`src/rtl/redmule_pkg.sv`:
```
// Shared types and default sizing for the RedMulE exponent sequencer.
// Consumers: redmule_exp_sequencer (build option REDMULE_EXP_SEQ_BYPASS_EN lives there).
package redmule_pkg;

    localparam int unsigned DEFAULT_EXP_WIDTH = 8;
    localparam int unsigned DEFAULT_BLOCK_LEN = 32;

    typedef enum logic [1:0] {
        EXP_SEQ_IDLE  = 2'd0,
        EXP_SEQ_FETCH = 2'd1,
        EXP_SEQ_RUN   = 2'd2,
        EXP_SEQ_DONE  = 2'd3
    } exp_seq_state_e;

endpackage

```
`src/rtl/redmule_exp_sequencer.sv`:
```
// Pairs each block of BLOCK_LEN element beats with one shared exponent popped from a buffer.
// Define REDMULE_EXP_SEQ_BYPASS_EN to fetch the next exponent on the last beat (no inter-block bubble).
module redmule_exp_sequencer
    import redmule_pkg::*;
#(
    parameter int unsigned EXP_WIDTH = DEFAULT_EXP_WIDTH,
    parameter int unsigned BLOCK_LEN = DEFAULT_BLOCK_LEN,
    parameter int unsigned CNT_WIDTH = 16
) (
    input  logic                 clk_i,
    input  logic                 rst_i,
    input  logic                 clear_i,
    input  logic                 start_i,
    input  logic [CNT_WIDTH-1:0] num_blocks_i,
    input  logic [EXP_WIDTH-1:0] exp_data_i,
    input  logic                 exp_valid_i,
    output logic                 exp_consume_o,
    input  logic                 elem_valid_i,
    output logic                 elem_ready_o,
    output logic                 out_valid_o,
    input  logic                 out_ready_i,
    output logic [EXP_WIDTH-1:0] out_exp_o,
    output logic                 out_last_o,
    output logic                 busy_o,
    output logic                 done_o,
    output logic [1:0]           dbg_state_o
);

    // Handshake: an element beat moves when elem_valid_i && out_ready_i in RUN;
    // out_valid_o mirrors elem_valid_i and elem_ready_o mirrors out_ready_i, so
    // neither side waits on a combinational loop through this block.

    localparam int unsigned BEAT_W = $clog2(BLOCK_LEN);
    localparam logic [BEAT_W-1:0] LAST_BEAT = BEAT_W'(BLOCK_LEN - 1);

    exp_seq_state_e       state_q, state_d;
    logic [EXP_WIDTH-1:0] exp_q, exp_d;
    logic [BEAT_W-1:0]    beat_q, beat_d;
    logic [CNT_WIDTH-1:0] blk_q, blk_d;
    logic                 consume;
    logic                 in_run;
    logic                 xfer;

    // Outputs are forced low while rst_i is high so they read 0 during reset too.
    assign in_run = (state_q == EXP_SEQ_RUN) && !rst_i;
    assign xfer   = in_run && elem_valid_i && out_ready_i;

    always_comb begin
        state_d = state_q;
        exp_d   = exp_q;
        beat_d  = beat_q;
        blk_d   = blk_q;
        consume = 1'b0;

        case (state_q)
            EXP_SEQ_IDLE: begin
                if (start_i) begin
                    blk_d   = num_blocks_i;
                    state_d = (num_blocks_i == '0) ? EXP_SEQ_DONE : EXP_SEQ_FETCH;
                end
            end
            EXP_SEQ_FETCH: begin
                if (exp_valid_i) begin
                    consume = 1'b1;
                    exp_d   = exp_data_i;
                    beat_d  = '0;
                    state_d = EXP_SEQ_RUN;
                end
            end
            EXP_SEQ_RUN: begin
                if (xfer) begin
                    beat_d = beat_q + 1'b1;
                    if (beat_q == LAST_BEAT) begin
                        blk_d = blk_q - 1'b1;
                        if (blk_q == CNT_WIDTH'(1)) begin
                            state_d = EXP_SEQ_DONE;
                        end else begin
`ifdef REDMULE_EXP_SEQ_BYPASS_EN
                            // beat_d already wraps to zero, so the next block starts immediately.
                            if (exp_valid_i) begin
                                consume = 1'b1;
                                exp_d   = exp_data_i;
                            end else begin
                                state_d = EXP_SEQ_FETCH;
                            end
`else
                            state_d = EXP_SEQ_FETCH;
`endif
                        end
                    end
                end
            end
            EXP_SEQ_DONE: begin
                state_d = EXP_SEQ_IDLE;
            end
            default: begin
                state_d = EXP_SEQ_IDLE;
            end
        endcase

        // Soft abort wins over everything, including a start in the same cycle.
        if (clear_i) begin
            state_d = EXP_SEQ_IDLE;
            beat_d  = '0;
            blk_d   = '0;
            consume = 1'b0;
        end
    end

    always_ff @(posedge clk_i) begin
        if (rst_i) begin
            state_q <= EXP_SEQ_IDLE;
            exp_q   <= '0;
            beat_q  <= '0;
            blk_q   <= '0;
        end else begin
            state_q <= state_d;
            exp_q   <= exp_d;
            beat_q  <= beat_d;
            blk_q   <= blk_d;
        end
    end

    assign exp_consume_o = consume && !rst_i;
    assign out_valid_o   = in_run && elem_valid_i;
    assign elem_ready_o  = in_run && out_ready_i;
    assign out_exp_o     = in_run ? exp_q : '0;
    assign out_last_o    = in_run && (beat_q == LAST_BEAT);
    assign busy_o        = (state_q != EXP_SEQ_IDLE) && !rst_i;
    assign done_o        = (state_q == EXP_SEQ_DONE) && !rst_i;
    assign dbg_state_o   = state_q;

endmodule

```
`config.mk`:
```
export PLATFORM = ihp-sg13g2
export DESIGN_NAME = redmule_exp_sequencer
export DESIGN_NICKNAME = d
export VERILOG_FILES = /design/src/rtl/redmule_pkg.sv /design/src/rtl/redmule_exp_sequencer.sv
export SDC_FILE = /design/constraint.sdc
export NUM_CORES = 1
export LEC_CHECK = 0
export BUFFER_PORTS_ARGS = -buffer_cell sg13g2_buf_2
export CAP_MARGIN = 10
export CORE_MARGIN = 20
export CORE_UTILIZATION = 25
export DETAILED_ROUTE_END_ITERATION = 12
export HOLD_SLACK_MARGIN = 0.06
export PLACE_DENSITY = 0.53
export SETUP_SLACK_MARGIN = 0.5
export SKIP_CTS_REPAIR_TIMING = 1
export SLEW_MARGIN = 20
export SYNTH_ARGS = -nofsm -noshare
export SYNTH_HDL_FRONTEND = slang
export SYNTH_SLANG_ARGS = --single-unit
```
`constraint.sdc`:
```
create_clock -name clk_i -period 2.3 [get_ports clk_i]
set_clock_uncertainty 0.05 [all_clocks]
set_input_delay 0.46 -clock clk_i [delete_from_list [all_inputs] [get_ports clk_i]]
set_output_delay 0.46 -clock clk_i [all_outputs]
set_load 0.05 [all_outputs]
```
* Word-level counts from Yosys, hierarchy flattened
Cells that the tools add are included.
** Storage, ports and cells
- Flip-flop bits (word level) :: 31
- Input bits :: 31
- Output and inout port bits :: 16
- Logic and storage cells :: 52
** Cells by class
- Add/subtract/negate cells :: 2
- Equality and inequality tests :: 9
- Multiplexer cells :: 18
- Reduce and logical (&&, ||, !) cells :: 19
** Operators with widths (count)
- 16-bit 2-to-1 mux :: 3
- 16-bit one-hot mux with 2 select lines :: 1
- 16-bit by 1-bit equality test with 1-bit output, second input constant :: 1
- 16-bit logical NOT :: 1
- 16-bit by 1-bit subtractor with 16-bit output, second input constant :: 1
- 2-bit 2-to-1 mux :: 6
- 5-bit 2-to-1 mux :: 2
- 5-bit one-hot mux with 2 select lines :: 1
- 1-bit logical AND :: 8
- 8-bit 2-to-1 mux :: 1
- 2-bit one-hot mux with 4 select lines :: 1
- 4-bit AND reduction :: 2
- 2-bit != test, second input constant :: 3
- 2-bit nonzero test :: 3
- 5-bit by 1-bit adder with 5-bit output, second input constant :: 1
- 5-bit equality test, second input constant :: 1
- 2-bit equality test, second input constant :: 2
- 1-bit 2-to-1 mux :: 3
- 3-bit AND reduction :: 1
- 2-bit by 1-bit equality test with 1-bit output, second input constant :: 1
- 2-bit logical NOT :: 1
- 2-bit by 1-bit != test with 1-bit output, second input constant :: 1
- 2-bit AND reduction :: 1
- 2-bit OR reduction :: 1
- 1-bit logical NOT :: 1

* Longest topological paths before layout
Gate-level depths: netlist of the first run.
- Depth after elaboration :: 6
- Depth in mapped cells :: 8
- Gate-level depth less buffers :: 5

* Worst setup path before layout of the first run
OpenSTA, ideal clock, no wires.
- Path kind :: register -> output
- Start point :: reg state_q[0] (netlist: dbg_state_o[0])
- End point :: out exp_consume_o
- Arrival time :: 1.162 ns
- Data required time :: 1.790 ns
- Slack :: 0.628 ns
- Stages on the path, launching flop included :: 4
- Buffers on the path :: 0
- Path through :: dfrbpq_1 nor2b_1 nand2_1 nor2_1
** On the way
- Cells in the longest elaborated chain, start to end :: 4
** RTL lines
- start, declared :: line redmule_exp_sequencer.sv:36 : exp_seq_state_e state_q, state_d;
- start signal, assigned :: line redmule_exp_sequencer.sv:117 : state_q <= state_d;
- 2-bit by 1-bit equality test with 1-bit output :: line redmule_exp_sequencer.sv:55 : case (state_q)
- 1-bit 2-to-1 mux :: line redmule_exp_sequencer.sv:55
- 1-bit 2-to-1 mux :: line redmule_exp_sequencer.sv:102 : if (clear_i) begin
- 1-bit logical AND :: line redmule_exp_sequencer.sv:124 : assign exp_consume_o = consume && !rst_i;
- end, declared :: line redmule_exp_sequencer.sv:17 : output logic exp_consume_o,
No other way between the ends.

* Worst setup path in the final report of the first run
- Start point :: reg state_q[1] (netlist: dbg_state_o[1])
- End point :: out exp_consume_o
The elaborated chain is that of the path after synthesis.

==> metrics.cfg, run 1 <==
[run_status]
run_status = completed

[run]
drv_cap = 0

[finish]
n_fill_cell = 925
final_common_cell = buf_2
layout-drive-gt1-share_pct = 18.3
final_cell_mix = 48 x buf_2, 33 x a21oi_1, 31 x dfrbpq_1, 31 x tiehi
regArea_um2 = 1520
nets = 371
syn_to_final_growth_pct = 22.3
multi_input_area_um2 = 1850
stdcell_count = 339
diodes = 0

[synthesis]
synth-seq-cells = 31
synthTopCellsByArea = dfrbpq_1 43%, a21oi_1 8.5%, o21ai_1 6.9%, nand2_1 5.5%, and2_1 4.4%
syn_area_um2 = 3540
synth_area_per_cell_um2 = 14.2
synth_top_area_share_pct = 42.9
yosysWarningCount = 1
ys.flop_type = dfrbpq_1
syn_inst = 250
synth_top_cell_by_area = dfrbpq_1
synth_cell_type_count = 30
ys_seq_area_share_pct = 42.9

[critical_path]
cp-end-kind = output pin
worstPathRequired_ps = 1790
worstSetupPathType = flip-flop to output pin
cpMostUsedCell = buf_1
startpoint_type = flip-flop
path_cells = buf_1 > buf_1 > nor2b_2 > nand2_1 > nor2_1 > buf_2
cp_slowest_cell = dfrbpq_1
cp.arrival_ps = 1190
critPathMaxStageDelay_ps = 190
worstPathMaxFanout = 7

[global_route]
antenna_found_initial = 0
grt_max_degree = 9
grt_pass1_vias = 2036
overflow = 0
grt_pass1_wl_um = 12800
grt_use_total_pct = 4.54

[power_and_ir_drop]
p_leak_nw = 578
p_per_area_nw_per_um2 = 264
ir_drop_mv = 2.69

[placement]
dp_cells = 329
place_congestion = 0.504
io_buffers = 46
place_hpwl_um = 6720

[floorplan]
num_rows = 30
nWellTaps = 0
core-area_um2 = 13400
fp.dieH_um = 159
die_w_um = 159
ios = 47
die_area_um2 = 25300
initial_core_util_pct = 26.3

[clock_tree]
cts_tree = done
root_buffer = buf_4
htreeDepth = 3
clk_pin_slew_ps = 40
clkSinkCount = 31
ctsLongestPathBuffers = 2
insertion_delay_ps = 230
cts_buffers = 9

[timing]
finalHoldViolCount = 0
fanout_violations = 0
fin_tns_setup_ps = 0
relSlewSlack_pct = 85.3
tightest_slew_ps = 369
slew_violations = 0
period_share_pct = 74.0
fmax_mhz = 588
setup_viol = 0
period_needed_ps = 1700
rsz0062_at_grt = false

[drt]
drc = 0
wl_per_cell_um = 24.8
vias_per_cell = 5.91
drt_wl_total_um = 8400
vias = 2003
drt_iter0_drc = 91
drt-pass1-iter-count = 4
drtAntennaViolNets = 0

[hold_path]
hp-class = flip-flop to flip-flop

kinds of logic after synthesis:
family	count (synthesis)	share of synthesized area [%]
AO/OA/AOI/OAI	68	18.3
flip-flops	31	42.9
other	1	0.205
AND/OR/NAND/NOR	125	32.8
multiplexers	2	1.03
buffers and inverters	23	4.82
final cells by class:
class | count | share of cell area (%)
timing repair buffer | 65 | 12.9
tie | 31 | 5.20
clock inverter | 1 | 0.126
inverter | 7 | 0.881
multi-input combinational | 195 | 42.7
clock buffer | 9 | 3.02
sequential | 31 | 35.1
routing by layer:
layer,track usage [%],vias to the layer above,wire length [µm]
Metal2,12.0,910,4640
Metal4,0,2,147
Metal1,-,1061,-
Metal3,6.84,30,3600
Metal5,0,-,9
critical path: cells and delay by family (launching register included):
family	cells	cell delay, ps
buf+inv	3	470
flops	1	190
simple gates	3	310
final timing paths:
| path | startpoint | slack, ps | end | cells past startpoint |
|---|---|---|---|---|
| worst max-delay path | dbg_state_o[1] | 600 | exp_consume_o | 6 |
| worst min-delay path | exp_q[0] | 250 | exp_q[0] | 2 |
| worst max register to register | dbg_state_o[0] | 660 | blk_q[10] | 7 |
| worst min register to register | exp_q[0] | 250 | exp_q[0] | 2 |
synth_stat cells (3+ instances only):
cell	n
or2_1	7
nor3_1	11
nand2_1	27
o21ai_1	27
buf_1	10
and4_1	3
buf_2	5
and3_1	3
dfrbpq_1	31
a22oi_1	3
a21oi_1	33
nand3_1	7
nand3b_1	5
inv_1	7
a221oi_1	3
nand4_1	5
nor2_1	20
and2_1	17
nor4_1	10
state kept, by name (all words and copies together) (netlist names):
| signal | flops |
|---|---|
| beat_q | 5 |
| blk_q | 16 |
| dbg_state_o | 2 |
| exp_q | 8 |
stage by stage:
stage	hold WS, ps	instance area [µm²]	setup slack (ps)	util (%)	total power (W)
after detailed placement	242	4180	497	31.1	0.000869
after floorplan	227	3760	628	-	0.000828
after CTS	253	4310	491	32.1	0.00115
final	248	4330	598	32.2	0.00114
after global placement	244	4180	555	31.1	0.000870
after global routing	268	4330	504	32.2	0.00119
power breakdown:
part / total, W / internal [W] / switching (W)
combinational: 0.000109 / 0.0000426 / 0.0000663
clock: 0.000281 / 0.000144 / 0.000136
sequential: 0.000753 / 0.000745 / 0.00000832
Note: power is estimated with default switching activity, not from simulation.
==> run 2, diff against run 1 <==
ABC_AREA = 1   (was unset)
clock period = 1.7 ns   (was 2.3 ns; I/O delays follow)
==> metrics.cfg, run 2 <==
[finish]
stdcell_count = 395  ; was 339
reg_top3 = blk_q (16), exp_q (8), beat_q (5)  ; unchanged
final_common_cell = a21oi_1  ; was buf_2
regArea_um2 = 1530  ; was 1520 µm²
top_register = blk_q  ; unchanged
multi_input_area_um2 = 1800  ; was 1850 µm²
nets = 421  ; was 371
n_fill_cell = 903  ; was 925
diodes = 0  ; unchanged
finish.utilization_pct = 37.0  ; was 32.2%
final_cell_area_um2 = 4970  ; was 4330 µm²
syn_to_final_growth_pct = 40.3  ; was 22.3%
largest_reg_flops = 16  ; unchanged
final_cell_mix = 42 x a21oi_1, 39 x buf_2, 37 x buf_1, 32 x inv_1, 31 x tiehi  ; was 48 x buf_2, 33 x a21oi_1, 31 x dfrbpq_1, 31 x tiehi
layout-drive-gt1-share_pct = 28.4  ; was 18.3%

[synthesis]
synth_common_cells = 46 x a21oi_1, 37 x inv_1, 31 x dfrbpq_1, 30 x nand2_1, 27 x nor2_1  ; was 33 x a21oi_1, 31 x dfrbpq_1, 27 x nand2_1, 27 x o21ai_1, 20 x nor2_1
synth_top_area_share_pct = 42.9  ; about the same
syn_area_um2 = 3540  ; about the same
yosysWarningCount = 1  ; unchanged
synth_most_common_cell = a21oi_1  ; unchanged
ys_seq_area_share_pct = 42.9  ; about the same
synth_area_per_cell_um2 = 13.1  ; was 14.2 µm²
synth-seq-cells = 31  ; unchanged
ys.flop_type = dfrbpq_1  ; unchanged
synth_cell_type_count = 24  ; was 30
synthTopCellsByArea = dfrbpq_1 43%, a21oi_1 12%, o21ai_1 6.7%, nand2_1 6.1%, inv_1 5.7%  ; was dfrbpq_1 43%, a21oi_1 8.5%, o21ai_1 6.9%, nand2_1 5.5%, and2_1 4.4%
syn_inst = 270  ; was 250
synth_top_cell_by_area = dfrbpq_1  ; unchanged

[global_route]
overflow = 0  ; unchanged
antenna_found_initial = 0  ; unchanged
grt_max_degree = 9  ; unchanged
grt_use_total_pct = 4.27  ; was 4.54%
grt_pass1_wl_um = 12200  ; was 12800 µm
grt_pass1_vias = 1940  ; was 2036

[critical_path]
crit_end = out_last_o  ; was exp_consume_o
startpoint_type = flip-flop  ; unchanged
worstSetupPathType = flip-flop to output pin  ; unchanged
rr_startpoint = dbg_state_o[1]  ; was dbg_state_o[0]
startpoint = dbg_state_o[1]  ; unchanged
reg2reg_depth = 10  ; was 7
cp.arrival_ps = 1000  ; was 1190 ps
worstPathMaxFanout = 6  ; was 7
r2r_setup_slack_ps = 360  ; was 660 ps
r2r-end = blk_q[2]  ; was blk_q[10]
cp-end-kind = output pin  ; unchanged
worstPathRequired_ps = 1310  ; was 1790 ps

[placement]
io_buffers = 46  ; unchanged
dp_cells = 353  ; was 329
post_dp_cell_area_um2 = 4270  ; was 4180 µm²
place_hpwl_um = 6240  ; was 6720 µm
place_congestion = 0.483  ; was 0.504

[timing]
fmax_mhz = 719
setup_viol = 0  ; unchanged
finalHoldViolCount = 0  ; unchanged
period_needed_ps = 1390
tightest_slew_ps = 188  ; was 369 ps
slew_violations = 0  ; unchanged
rsz0062_at_grt = true  ; was false
fin_tns_setup_ps = 0  ; unchanged
relSlewSlack_pct = 92.5  ; was 85.3%
period_share_pct = 81.8
fanout_violations = 0  ; unchanged
fin_hold_ws_ps = 230  ; was 248 ps

[clock_tree]
clk_pin_slew_ps = 40  ; about the same
cts_buffers = 9  ; unchanged
htreeDepth = 3  ; unchanged
ctsLongestPathBuffers = 2  ; unchanged
root_buffer = buf_4  ; unchanged
cts_tree = done  ; unchanged
insertion_delay_ps = 230  ; about the same
clkSinkCount = 31  ; unchanged

[drt]
drtAntennaViolNets = 0  ; unchanged
wl_metal2_um = 5000  ; was 4640 µm
metal4WireLength_um = 71  ; was 147 µm
wl_metal3_um = 3110  ; was 3600 µm
drt_wl_total_um = 8190  ; was 8400 µm
drc = 0  ; unchanged
drt_iter0_drc = 109  ; was 91
drt-pass1-iter-count = 4  ; unchanged
vias_per_cell = 5.04  ; was 5.91
wl_per_cell_um = 20.7  ; was 24.8 µm
vias = 1992  ; was 2003

[power_and_ir_drop]
ir_drop_mv = 3.36  ; was 2.69 mV
p_per_area_nw_per_um2 = 344  ; was 264 nW/µm²
p_leak_nw = 549  ; was 578 nW

[hold_path]
hp-class = input pin to flip-flop  ; was flip-flop to flip-flop

[floorplan]
nWellTaps = 0  ; unchanged
die_w_um = 159  ; about the same
initial_core_util_pct = 26.4  ; was 26.3%
num_rows = 30  ; unchanged
die_area_um2 = 25300  ; about the same
core-area_um2 = 13400  ; unchanged
ios = 47  ; unchanged
fp.dieH_um = 159  ; about the same

[run]
drv_cap = 0  ; unchanged

[run_status]
run_status = completed  ; unchanged

## run 2: final cells by class
| cell class | count | area share, % |
|---|---|---|
| sequential | 31 | 30.7 |
| clock buffer | 15 | 3.50 |
| clock inverter | 1 | 0.109 |
| tie | 31 | 4.53 |
| timing repair buffer | 89 | 20.5 |
| multi-input combinational | 190 | 36.1 |
| inverter | 38 | 4.56 |
## run 2: per-layer routing
layer	track usage (%)	part of all wire [%]	vias up
Metal2	11.3	61	855
Metal4	0	0.87	0
Metal1	-	-	1118
Metal5	0	0	-
Metal3	6.35	38	19
## run 2: per-stage QoR
stage | setup WS [ps] | power [W]
6_report | 309 | 0.00171
3_3_place_gp | 202 | 0.00126
3_5_place_dp | 144 | 0.00126
5_1_grt | 241 | 0.00179
4_1_cts | 182 | 0.00170
2_1_floorplan | 336 | 0.00121
## run 2: cell families after synthesis
group,count (synthesis),share of synthesized area (%)
other,1,0.205
xor gates and xnor gates,5,2.05
DFF,31,42.9
and+or+nand+nor,111,26.5
AOI/OAI and AO/OA,74,19.0
buffers and inverters,48,9.32
## run 2: worst min path at each step
stage,from,end,slack [ps],depth (start not counted)
final,exp_data_i[3],exp_q[3],230,3
after global routing,exp_data_i[3],exp_q[3],200,3
after CTS,exp_data_i[3],exp_q[3],220,3
after detailed placement,blk_q[11],blk_q[11],230,2
after global placement,blk_q[11],blk_q[11],230,2
after floorplan,blk_q[11],blk_q[11],210,2
## run 2: report_power, final
group,switching (W),internal (W)
Clock,0.000193,0.000235
Combinational,0.000137,0.000105
Sequential,0.0000145,0.00102
Total,0.000344,0.00136
## run 2: critical path: stages (launching register included)
cell      delay (ps)
dfrbpq_2         210
inv_4             40
nor3_2           110
buf_2            110
inv_4             40
buf_2             90
nor2_2            70
buf_8            100
==> run 3, diff against run 2 <==
clock period = 1.35 ns   (was 1.7 ns; I/O delays follow)
==> metrics.cfg, run 3 (synthesized netlist as in run 2, its figures left out) <==
[timing]
fin_hold_ws_ps = 162  ; was 230 ps
fin_ws_ps = 108  ; was 309 ps
period_share_pct = 92.0
fin_tns_setup_ps = 0  ; unchanged
relSlewSlack_pct = 92.5  ; about the same
period_needed_ps = 1240
setup_viol = 0  ; unchanged
fanout_violations = 0  ; unchanged
slew_violations = 0  ; unchanged
finalHoldViolCount = 0  ; unchanged
tightest_slew_ps = 189  ; was 188 ps
rsz0062_at_grt = true  ; unchanged
fmax_mhz = 805

[floorplan]
initial_core_util_pct = 26.4  ; unchanged
num_rows = 30  ; unchanged
die_w_um = 159  ; unchanged
nWellTaps = 0  ; unchanged
core-area_um2 = 13400  ; unchanged
die_area_um2 = 25300  ; unchanged
fp.dieH_um = 159  ; unchanged
ios = 47  ; unchanged

[global_route]
grt_use_total_pct = 4.27  ; about the same
grt_pass1_vias = 2034  ; was 1940
antenna_found_initial = 0  ; unchanged
overflow = 0  ; unchanged
grt_pass1_wl_um = 12200  ; about the same
grt_max_degree = 9  ; unchanged

[placement]
place_hpwl_um = 6410  ; was 6240 µm
io_buffers = 46  ; unchanged
place_ws_ps = 31.5  ; was 144 ps
place_congestion = 0.482  ; was 0.483

[critical_path]
worstPathRequired_ps = 1030  ; was 1310 ps
crit_end = out_exp_o[2]  ; was out_last_o
cpMostUsedCell = buf_4
path_cells = inv_4 > nor3_2 > inv_1 > buf_4 > nor2b_2 > buf_4  ; was inv_4 > nor3_2 > buf_2 > inv_4 > buf_2 > nor2_2 > buf_8
r2r_setup_slack_ps = 130  ; was 360 ps
worstPathMaxFanout = 7  ; was 6
critPathMaxStageDelay_ps = 200  ; was 210 ps
startpoint = dbg_state_o[1]  ; unchanged
cp_slowest_cell = dfrbpq_2  ; unchanged
worstSetupPathType = flip-flop to output pin  ; unchanged
cp-end-kind = output pin  ; unchanged
startpoint_type = flip-flop  ; unchanged
reg2reg_depth = 11  ; was 10
r2r-end = blk_q[4]  ; was blk_q[2]
rr_startpoint = dbg_state_o[1]  ; unchanged
cp.arrival_ps = 920  ; was 1000 ps

[finish]
largest_reg_flops = 16  ; unchanged
top_register = blk_q  ; unchanged
final_common_cell = buf_2  ; was a21oi_1
reg_top3 = blk_q (16), exp_q (8), beat_q (5)  ; unchanged
layout-drive-gt1-share_pct = 32.8  ; was 28.4%
syn_to_final_growth_pct = 46.5  ; was 40.3%
final_cell_mix = 45 x buf_2, 39 x buf_1, 37 x a21oi_1, 33 x inv_1, 31 x tiehi  ; was 42 x a21oi_1, 39 x buf_2, 37 x buf_1, 32 x inv_1, 31 x tiehi
n_fill_cell = 909  ; was 903
diodes = 0  ; unchanged
nets = 434  ; was 421

[power_and_ir_drop]
p_leak_nw = 539  ; was 549 nW
ir_drop_mv = 4.28  ; was 3.36 mV
p_per_area_nw_per_um2 = 426  ; was 344 nW/µm²

[drt]
drc = 0  ; unchanged
wl_metal3_um = 2990  ; was 3110 µm
vias = 2042  ; was 1992
drtAntennaViolNets = 0  ; unchanged
drt_wl_total_um = 8210  ; was 8190 µm
wl_per_cell_um = 20.1  ; was 20.7 µm
wl_metal2_um = 5140  ; was 5000 µm
drt_iter0_drc = 75  ; was 109
drt-pass1-iter-count = 4  ; unchanged
vias_per_cell = 5.00  ; was 5.04
metal4WireLength_um = 71  ; unchanged

[hold_path]
hp-class = input pin to flip-flop  ; unchanged
whs_path_depth = 3  ; unchanged

[run_status]
run_status = completed  ; unchanged

[clock_tree]
insertion_delay_ps = 220  ; was 230 ps
htreeDepth = 3  ; unchanged
clkSinkCount = 31  ; unchanged
cts_tree = done  ; unchanged
ctsLongestPathBuffers = 2  ; unchanged
clk_pin_slew_ps = 40  ; about the same
cts_buffers = 9  ; unchanged
root_buffer = buf_4  ; unchanged

[run]
drv_cap = 0  ; unchanged

-- run 3: cell count changes in the layout (fill, tap and decap cells not counted), moves of 2 or more --
cell,change
a21oi_2,+5
nor3_2,+4
nor2_2,+3
buf_4,+9
buf_16,+2
nor2_1,-3
buf_8,-6
a21oi_1,-5
buf_1,+2
nor3_1,-4
buf_2,+6
-- run 3: through the flow --
stage	power [W]	area, µm²	instances	util (%)
3_5_place_dp	0.00161	4400	366	32.7
2_1_floorplan	0.00152	3860	300	-
3_3_place_gp	0.00161	4400	366	32.7
5_1_grt	0.00231	5190	408	38.6
6_report	0.00221	5190	408	38.6
4_1_cts	0.00215	4580	382	34.1
-- run 3: metal layers --
metal / track usage, % / vias up / part of all wire (%)
Metal5: 0 / - / 0
Metal4: 0 / 0 / 0.87
Metal3: 6.00 / 17 / 36
Metal2: 11.8 / 876 / 63
Metal1: - / 1149 / -
-- run 3: where the power goes --
group | total (W) | internal (W) | switching, W
registers | 0.00131 | 0.00129 | 0.0000171
clock network | 0.000535 | 0.000296 | 0.000239
logic | 0.000368 | 0.000179 | 0.000189
total | 0.00221 | 0.00177 | 0.000445
-- run 3: how the worst min path moves through the flow --
stage / start / end / slack [ps]
2_1_floorplan: blk_q[11] / blk_q[11] / 210
3_3_place_gp: blk_q[10] / blk_q[10] / 230
3_5_place_dp: blk_q[10] / blk_q[10] / 230
4_1_cts: exp_data_i[4] / exp_q[4] / 150
5_1_grt: exp_data_i[4] / exp_q[4] / 140
6_report: exp_data_i[4] / exp_q[4] / 160
-- run 3: layout make-up --
cell class | count | area, µm² | share of cell area (%)
clock buffers | 15 | 174 | 3.36
clock inverters | 1 | 5.44 | 0.105
inverters | 38 | 232 | 4.47
multi-input cells | 190 | 1860 | 35.8
flip-flops and latches | 31 | 1530 | 29.4
tie cells | 31 | 225 | 4.33
repair buffers | 102 | 1170 | 22.5
-- run 3: critical path: cells and delay by family, from the launching register on --
family | cells | cell delay [ps]
buffers and inverters | 4 | 380
DFF | 1 | 200
and+or+nand+nor | 2 | 130
